===== src/rtl/hall_call_if.sv =====
// hall_call_if: hall-button inputs, car status and pending/target outputs of the hall-call arbiter
interface hall_call_if #(
  parameter int FLOORS = 4,
  parameter int FW = 2
);
  logic [FLOORS-1:0] up_btn;
  logic [FLOORS-1:0] down_btn;
  logic [FW-1:0] cur_floor;
  logic car_dir;
  logic serve;
  logic serve_up;
  logic [FLOORS-1:0] up_pend;
  logic [FLOORS-1:0] down_pend;
  logic call_valid;
  logic [FW-1:0] call_floor;
  logic call_up;
  modport master (
    output up_btn, down_btn, cur_floor, car_dir, serve, serve_up,
    input up_pend, down_pend, call_valid, call_floor, call_up
  );
  modport slave (
    input up_btn, down_btn, cur_floor, car_dir, serve, serve_up,
    output up_pend, down_pend, call_valid, call_floor, call_up
  );
endinterface


===== src/rtl/hall_call_arbiter.sv =====
// hall_call_arbiter: latches hall calls into lamps and registers one LOOK-order target per cycle
module hall_call_arbiter #(
  parameter int FLOORS = 4,
  parameter int FW = 2
) (
  input logic clk,
  input logic rst_n,
  hall_call_if.slave bus
);
  localparam logic [FLOORS-1:0] UP_MSK = {1'b0, {(FLOORS-1){1'b1}}};
  localparam logic [FLOORS-1:0] DN_MSK = {{(FLOORS-1){1'b1}}, 1'b0};
  logic [FLOORS-1:0] up_q, up_d, down_q, down_d, cur_oh;
  logic [FW-1:0] call_floor_q, call_floor_d, sel_floor;
  logic call_valid_q, call_valid_d, call_up_q, call_up_d, found, sel_up, in_range;
  int cur;
  always_comb begin
    // an out-of-range floor shifts the one-hot off the top, so serve clears nothing
    cur_oh = FLOORS'(1) << bus.cur_floor;
    in_range = {1'b0, bus.cur_floor} < (FW+1)'(FLOORS);
    cur = int'(bus.cur_floor);
    up_d = (up_q | bus.up_btn) & ~((bus.serve && bus.serve_up) ? cur_oh : '0) & UP_MSK;
    down_d = (down_q | bus.down_btn) & ~((bus.serve && !bus.serve_up) ? cur_oh : '0) & DN_MSK;
    found = 1'b0;
    sel_floor = '0;
    sel_up = 1'b0;
    if (bus.car_dir) begin
      for (int f = 0; f < FLOORS; f++)
        if (!found && up_q[f] && f >= cur) begin found = 1'b1; sel_floor = FW'(f); sel_up = 1'b1; end
      for (int f = FLOORS - 1; f >= 0; f--)
        if (!found && down_q[f]) begin found = 1'b1; sel_floor = FW'(f); end
      for (int f = 0; f < FLOORS; f++)
        if (!found && up_q[f] && f < cur) begin found = 1'b1; sel_floor = FW'(f); sel_up = 1'b1; end
    end else begin
      for (int f = FLOORS - 1; f >= 0; f--)
        if (!found && down_q[f] && f <= cur) begin found = 1'b1; sel_floor = FW'(f); end
      for (int f = 0; f < FLOORS; f++)
        if (!found && up_q[f]) begin found = 1'b1; sel_floor = FW'(f); sel_up = 1'b1; end
      for (int f = FLOORS - 1; f >= 0; f--)
        if (!found && down_q[f] && f > cur) begin found = 1'b1; sel_floor = FW'(f); end
    end
    call_valid_d = found && in_range;
    call_floor_d = call_valid_d ? sel_floor : '0;
    call_up_d = call_valid_d && sel_up;
  end
  always_ff @(posedge clk) begin
    if (!rst_n) begin
      up_q <= '0;
      down_q <= '0;
      call_valid_q <= 1'b0;
      call_floor_q <= '0;
      call_up_q <= 1'b0;
    end else begin
      up_q <= up_d;
      down_q <= down_d;
      call_valid_q <= call_valid_d;
      call_floor_q <= call_floor_d;
      call_up_q <= call_up_d;
    end
  end
  assign bus.up_pend = up_q;
  assign bus.down_pend = down_q;
  assign bus.call_valid = call_valid_q;
  assign bus.call_floor = call_floor_q;
  assign bus.call_up = call_up_q;
endmodule


===== src/flat_wrapper.sv =====
// flat-port wrapper written by rule: the top's interface ports become plain ports
module hall_call_arbiter_flat 
#(
  parameter int FLOORS = 4,
  parameter int FW = 2
)
  (clk, rst_n, bus_up_btn, bus_down_btn, bus_cur_floor, bus_car_dir, bus_serve, bus_serve_up, bus_up_pend, bus_down_pend, bus_call_valid, bus_call_floor, bus_call_up);
  hall_call_if #(.FLOORS(FLOORS), .FW(FW)) bus_i ();
  input logic clk;
  input logic rst_n;
  input wire logic [$bits(bus_i.up_btn)-1:0] bus_up_btn;
  input wire logic [$bits(bus_i.down_btn)-1:0] bus_down_btn;
  input wire logic [$bits(bus_i.cur_floor)-1:0] bus_cur_floor;
  input wire logic [$bits(bus_i.car_dir)-1:0] bus_car_dir;
  input wire logic [$bits(bus_i.serve)-1:0] bus_serve;
  input wire logic [$bits(bus_i.serve_up)-1:0] bus_serve_up;
  output wire logic [$bits(bus_i.up_pend)-1:0] bus_up_pend;
  output wire logic [$bits(bus_i.down_pend)-1:0] bus_down_pend;
  output wire logic [$bits(bus_i.call_valid)-1:0] bus_call_valid;
  output wire logic [$bits(bus_i.call_floor)-1:0] bus_call_floor;
  output wire logic [$bits(bus_i.call_up)-1:0] bus_call_up;
  assign bus_i.up_btn = bus_up_btn;
  assign bus_i.down_btn = bus_down_btn;
  assign bus_i.cur_floor = bus_cur_floor;
  assign bus_i.car_dir = bus_car_dir;
  assign bus_i.serve = bus_serve;
  assign bus_i.serve_up = bus_serve_up;
  assign bus_up_pend = bus_i.up_pend;
  assign bus_down_pend = bus_i.down_pend;
  assign bus_call_valid = bus_i.call_valid;
  assign bus_call_floor = bus_i.call_floor;
  assign bus_call_up = bus_i.call_up;
  hall_call_arbiter #(.FLOORS(FLOORS), .FW(FW)) u_core (.clk(clk), .rst_n(rst_n), .bus(bus_i));
endmodule

===== config.mk =====
export PLATFORM = asap7
export DESIGN_NAME = hall_call_arbiter_flat
export DESIGN_NICKNAME = d
export VERILOG_FILES = /design/src/rtl/hall_call_if.sv /design/src/rtl/hall_call_arbiter.sv /design/src/flat_wrapper.sv
export SDC_FILE = /design/constraint.sdc
export NUM_CORES = 1
export LEC_CHECK = 0
export ABC_CLOCK_PERIOD_IN_PS = 565
export BUFFER_PORTS_ARGS = -buffer_cell BUFx2_ASAP7_75t_R
export CAP_MARGIN = 20
export CORE_MARGIN = 1.5
export CORE_UTILIZATION = 56
export CORNER = WC
export CTS_BUF_LIST = BUFx4_ASAP7_75t_R
export CTS_CLUSTER_SIZE = 30
export DETAILED_ROUTE_END_ITERATION = 6
export PLACE_DENSITY_LB_ADDON = 0.2
export SLEW_MARGIN = 20
export SYNTH_ARGS = -nofsm -noshare
export SYNTH_HDL_FRONTEND = slang
export SYNTH_SLANG_ARGS = --single-unit
export TNS_END_PERCENT = 30

===== constraint.sdc =====
# times in ps, capacitances in fF
create_clock -name clk -period 565 [get_ports clk]
set_clock_uncertainty 15 [all_clocks]
set_input_delay 28.25 -clock clk [delete_from_list [all_inputs] [get_ports clk]]
set_output_delay 28.25 -clock clk [all_outputs]
set_load 0.5 [all_outputs]

==> results of run 1 <==
## metal layers
layer	GRT usage	part of all wire
M2	0.0955	0.37
M5	0.0281	0.054
M7	0	0
M6	0	0
M3	0.108	0.48
M4	0.0260	0.094
## sequential cells by signal, summed over array words and instances (netlist names)
name	cells
u_core.bus.down_pend	3
u_core.bus.up_pend	3
u_core.bus.call_floor	2
u_core.bus.call_up	1
u_core.bus.call_valid	1
## cell usage in the layout (no fill, tap or decap), types with 3 or more instances in the layout
cell / instances
BUFx2: 29
INVx1: 14
OA211x2: 11
DFFHQNx1: 10
AND3x1: 7
OR3x1: 6
AO21x1: 5
OA21x2: 5
INVx2: 4
NAND2x1: 3
BUFx4: 3
## worst paths after layout
kind	startpoint	to	slack, ps	cells past startpoint
setup / recovery	u_core.bus.up_pend[0]	u_core.bus.call_floor[0]	213	5
hold reg to reg	u_core.bus.down_pend[1]	u_core.bus.down_pend[1]	123	2
hold / removal	bus_car_dir	u_core.bus.call_floor[0]	11	3
setup reg to reg	u_core.bus.up_pend[0]	u_core.bus.call_floor[0]	213	5
## worst min-delay path, stage by stage
cell     delay, ps
BUFx2           24
NAND2x1         13
OA211x2         46
## what timing repair did
item / CTS / global route
endpoints found under the hold margin: 8 / 0
hold buffers: 7 / 0
setup buffers: 0 / 0
## logic make-up after synthesis
group / after synthesis
AOI/OAI and AO/OA: 25
other: 1
and+or+nand+nor: 24
DFF: 10
buffers and inverters: 30
## cells in the mapped netlist (all sizes together)
| cell | instances | area share |
|---|---|---|
| AND2 | 2 | 0.017 |
| AND3 | 7 | 0.061 |
| AO21 | 5 | 0.044 |
| AO221 | 2 | 0.029 |
| AOI22 | 1 | 0.015 |
| BUF | 12 | 0.12 |
| DFFHQN | 10 | 0.29 |
| INV | 18 | 0.084 |
| NAND2 | 3 | 0.026 |
| NOR2 | 3 | 0.032 |
| OA21 | 5 | 0.051 |
| OA211 | 11 | 0.13 |
| OAI21 | 1 | 0.012 |
| OR2 | 1 | 0.0087 |
| OR3 | 6 | 0.052 |
| OR4 | 2 | 0.022 |
| TIELO | 1 | 0.0044 |
## layout make-up
cell class / instances / share of cell area
Inverter: 18 / 0.0697
Timing Repair Buffer: 29 / 0.174
Sequential cell: 10 / 0.240
Tie cell: 2 / 0.00721
Multi-Input combinational cell: 49 / 0.411
Clock buffer: 3 / 0.0252
Tap cell: 30 / 0.0721
## stage by stage
| stage | std cells | power, mW |
|---|---|---|
| after floorplan | 91 | 0.0309 |
| after global placement | 131 | 0.0324 |
| after detailed placement | 131 | 0.0325 |
| after CTS | 141 | 0.0455 |
| after global routing | 141 | 0.0471 |
| final | 141 | 0.0454 |
## power breakdown
part / internal, mW / leakage [nW] / switching (mW)
Sequential: 0.0181 / 29.3 / 0.00115
Clock: 0.00744 / 4.95 / 0.00522
Combinational: 0.00764 / 96.1 / 0.00573
==> results.json, run 1 <==
{
  "synthToLayoutAreaGrowth_pct": 21.1,
  "die-area_um2": 52.3,
  "critPathMaxStageDelay_ps": 106,
  "via_per_inst": 5.78,
  "synthAdderAreaFrac": 0,
  "syn_area_um2": 10.0,
  "drt_first_pass_iters": 2,
  "crit_arrival_ps": 399,
  "slowest_stage": "DFFHQNx1",
  "cts.reportedPaths.clkPinSlew_ps": 22,
  "critical_path_peak_fanout": 6,
  "setup_tns_ps": 0,
  "nets": 128,
  "cp-end-kind": "flip-flop",
  "vias": 815,
  "hold_class": "input port to flip-flop",
  "start_kind": "flip-flop",
  "ir_drop_mv": 1.21,
  "synthXorXnorAreaFrac": 0,
  "cp_common_cell": "OA211x2",
  "yosys_warnings": 1,
  "grtUsageTotal": 0.0527,
  "grt_pass1_wl_um": 340,
  "syn_avg_cell_area_um2": 0.111,
  "whs_ps": 10.6,
  "grt_pass1_vias": 827,
  "maxCapViolations": 0,
  "clock_path_buffers": 2,
  "critPathTopFamily": "compound AO/OA/AOI/OAI gates",
  "clock-sinks": 10,
  "avgRoutedWirePerCell_um": 1.43,
  "path_buf_inv": 0,
  "fin_area_um2": 12.1,
  "gp_congestion": 0.497,
  "status": "finished clean",
  "critical_path.cell_chain": "AND3x1, OA21x2, OA211x2, OR3x1, OA211x2",
  "start_util": 0.587,
  "placed_cell_area_um2": 11.3,
  "crit_required_ps": 611,
  "yosysUniqueCellTypes": 23,
  "n_antenna_cell": 0,
  "fmax_mhz": 2840,
  "multi_input_area_um2": 4.99,
  "seqCellArea_um2": 2.92,
  "hold_viol": 0,
  "grt_max_degree": 11,
  "wl_m4_um": 19,
  "synthesis.instances": 90,
  "cts.htree.levels": 1,
  "wl_um": 202,
  "synthSimpleGateAreaFrac": 0.220,
  "power_density_nw_per_um2": 3740,
  "power_leakage_nw": 130,
  "port_buffers": 22,
  "clkLatencyLatePin_ps": 67,
  "fin_crit_ps": 352,
  "finalCritPeriodShare": 0.623,
  "cts-buffers-inserted": 3,
  "setup_slack_ps": 213,
  "cts_tree": "done",
  "ant_nets": 0,
  "coreArea_um2": 17.1,
  "ys_ff_latch": 10,
  "hpwlAfterDp_um": 159,
  "boundaryPins": 27,
  "drc": 0,
  "root_buffer": "BUFx4",
  "synth-compound-area-share": 0.278,
  "setup_violations": 0,
  "ys_seq_area_frac": 0.291,
  "finalMaxSlewViolations": 0,
  "die_w_um": 7.23,
  "wl_m2_um": 74,
  "rows": 15,
  "cts_repair_resize_count": 0,
  "drive_above_1_share": 0.514,
  "rsz0062_at_grt": "no",
  "grt-ovfl-total": 0,
  "route.m3.wl_um": 97,
  "worstSetupPathType": "flip-flop to flip-flop",
  "relSlewSlack": 0.748,
  "synth_comb_area_leader": "compound AO/OA/AOI/OAI gates",
  "drtIter0Drc": 17,
  "nFillCells": 98,
  "dieHeight_um": 7.23,
  "utilization": 0.711,
  "worstMarginPinSlew_ps": 80.7,
  "place_worst_setup_slack_ps": 216
}
No activity file was read; power rests on OpenSTA's default activity.
==> inputs of run 2 (changes only) <==
--- a/config.mk
+++ b/config.mk
@@ -5,11 +5,11 @@
 export SDC_FILE = /design/constraint.sdc
 export NUM_CORES = 1
 export LEC_CHECK = 0
-export ABC_CLOCK_PERIOD_IN_PS = 565
+export ABC_CLOCK_PERIOD_IN_PS = 320
 export BUFFER_PORTS_ARGS = -buffer_cell BUFx2_ASAP7_75t_R
 export CAP_MARGIN = 20
 export CORE_MARGIN = 1.5
-export CORE_UTILIZATION = 56
+export CORE_UTILIZATION = 47
 export CORNER = WC
 export CTS_BUF_LIST = BUFx4_ASAP7_75t_R
 export CTS_CLUSTER_SIZE = 30
==> constraint.sdc (replaced) <==
# times in ps, capacitances in fF
create_clock -name clk -period 320 [get_ports clk]
set_clock_uncertainty 15 [all_clocks]
set_input_delay 16 -clock clk [delete_from_list [all_inputs] [get_ports clk]]
set_output_delay 16 -clock clk [all_outputs]
set_load 0.5 [all_outputs]
==> results.json, run 2 (synthesis results as in run 1) <==
{
  "rows": 16,
  "port_buffers": 22,
  "boundaryPins": 27,
  "drive_above_1_share": 0.556,
  "finalCritPeriodShare": 1.01,
  "setup_tns_ps": -1.63,
  "die-area_um2": 58.0,
  "min_from": "rst_n",
  "final_common_cell": "BUFx2",
  "worstSetupPathType": "flip-flop to flip-flop",
  "clock-sinks": 10,
  "relSlewSlack": 0.773,
  "crit_required_ps": 367,
  "route.m3.wl_um": 99,
  "setup_slack_ps": -1.63,
  "avgRoutedWirePerCell_um": 1.42,
  "nets": 134,
  "ir_drop_mv": 2.17,
  "coreArea_um2": 19.8,
  "cts-buffers-inserted": 3,
  "wl_m2_um": 70,
  "clkLatencyLatePin_ps": 67,
  "grtUsageTotal": 0.0485,
  "crit_arrival_ps": 368,
  "grt_max_degree": 9,
  "setup_violations": 1,
  "dieHeight_um": 7.62,
  "drt_first_pass_iters": 2,
  "start_util": 0.505,
  "whs_ps": 2.35,
  "finalMaxSlewViolations": 0,
  "rsz0062_at_grt": "yes",
  "cts_setup_buffers": 0,
  "whs_endpoint": "u_core.bus.call_up",
  "grt_pass1_wl_um": 353,
  "hold_class": "input port to flip-flop",
  "critical_path_peak_fanout": 3,
  "hpwlAfterDp_um": 169,
  "fmax_mhz": 3110,
  "cp-end-kind": "flip-flop",
  "grt_pass1_vias": 808,
  "failed_checks": "setup timing",
  "cts.htree.levels": 1,
  "drtIter0Drc": 12,
  "final_cell_mix": "33 x BUFx2, 14 x INVx1, 11 x OA211x2, 10 x DFFHQNx1",
  "maxCapViolations": 0,
  "synthToLayoutAreaGrowth_pct": 27.2,
  "r2r_slack_ps": -2,
  "wl_m4_um": 29,
  "top_layer": "M5",
  "min_path_cells": 3,
  "drc": 0,
  "power_density_nw_per_um2": 6450,
  "reg2regPathDepth": 5,
  "fin_crit_ps": 322,
  "worstMarginPinSlew_ps": 72.8,
  "cts_tree": "done",
  "status": "finished with violations",
  "gp_congestion": 0.512,
  "start_kind": "flip-flop",
  "hold_viol": 0,
  "r2r-start": "u_core.bus.up_pend[2]",
  "r2r-end": "u_core.bus.call_floor[0]",
  "via_per_inst": 5.63,
  "grt-ovfl-total": 0,
  "die_w_um": 7.62,
  "wl_um": 211,
  "cts.reportedPaths.clkPinSlew_ps": 22,
  "power_leakage_nw": 140,
  "root_buffer": "BUFx4",
  "ant_nets": 0,
  "n_antenna_cell": 0,
  "clock_path_buffers": 2,
  "vias": 839
}
==> run 2: worst max-delay path by stage <==
| stage | cells after the start | startpoint | slack [ps] | end |
|---|---|---|---|---|
| finish | 5 | u_core.bus.up_pend[2] | -2 | u_core.bus.call_floor[0] |
| global route | 5 | u_core.bus.up_pend[2] | -6 | u_core.bus.call_floor[0] |
| CTS | 5 | u_core.bus.up_pend[2] | 1 | u_core.bus.call_floor[0] |
| detailed placement | 5 | u_core.bus.up_pend[2] | -0.2 | u_core.bus.call_floor[0] |
| global placement | 5 | u_core.bus.up_pend[2] | 0.6 | u_core.bus.call_floor[0] |
| floorplan | 6 | u_core.bus.up_pend[0] | -39 | u_core.bus.call_floor[0] |
==> run 2: worst max-delay path, cell delays in order, from the launching register on <==
cell	delay, ps
DFFHQNx1	87
AND3x2	41
OA21x2	27
OA211x2	52
OR3x1	41
OA211x2	53
==> run 2: stage by stage <==
step,setup slack [ps],std cells,power (mW),instance area [um^2],utilization
after floorplan,-39.1,91,0.0545,10.1,-
after global placement,0.554,138,0.0584,11.8,0.593
after global routing,-5.56,149,0.0854,12.7,0.643
after CTS,1.44,149,0.0821,12.7,0.638
final,-1.63,149,0.0822,12.7,0.643
after detailed placement,-0.178,138,0.0586,11.8,0.593
==> run 2: report_power, final <==
| part | internal [mW] | switching, mW |
|---|---|---|
| clock | 0.0131 | 0.00952 |
| combinational | 0.0148 | 0.0111 |
| sequential | 0.0319 | 0.00157 |
==> run 2: routing by layer <==
metal	up-vias	global-route usage
M1	349	-
M2	430	0.0838
M3	51	0.0940
M4	9	0.0268
M5	0	0.0352
M6	0	0
M7	-	0
==> run 2: what timing repair did <==
action,in CTS,in global routing
hold buffers,8,0
hold endpoints to repair,9,0
endpoints found under the setup margin,1,2
resized for setup,1,3
==> run 2: cell type report <==
class | count | area, um^2
clock buffer | 3 | 0.306
inverter | 18 | 0.860
sequential | 10 | 2.92
timing repair buffer | 35 | 2.58
multi-input combinational | 49 | 5.06
fill | 113 | 7.09
tap | 32 | 0.933
tie | 2 | 0.0875
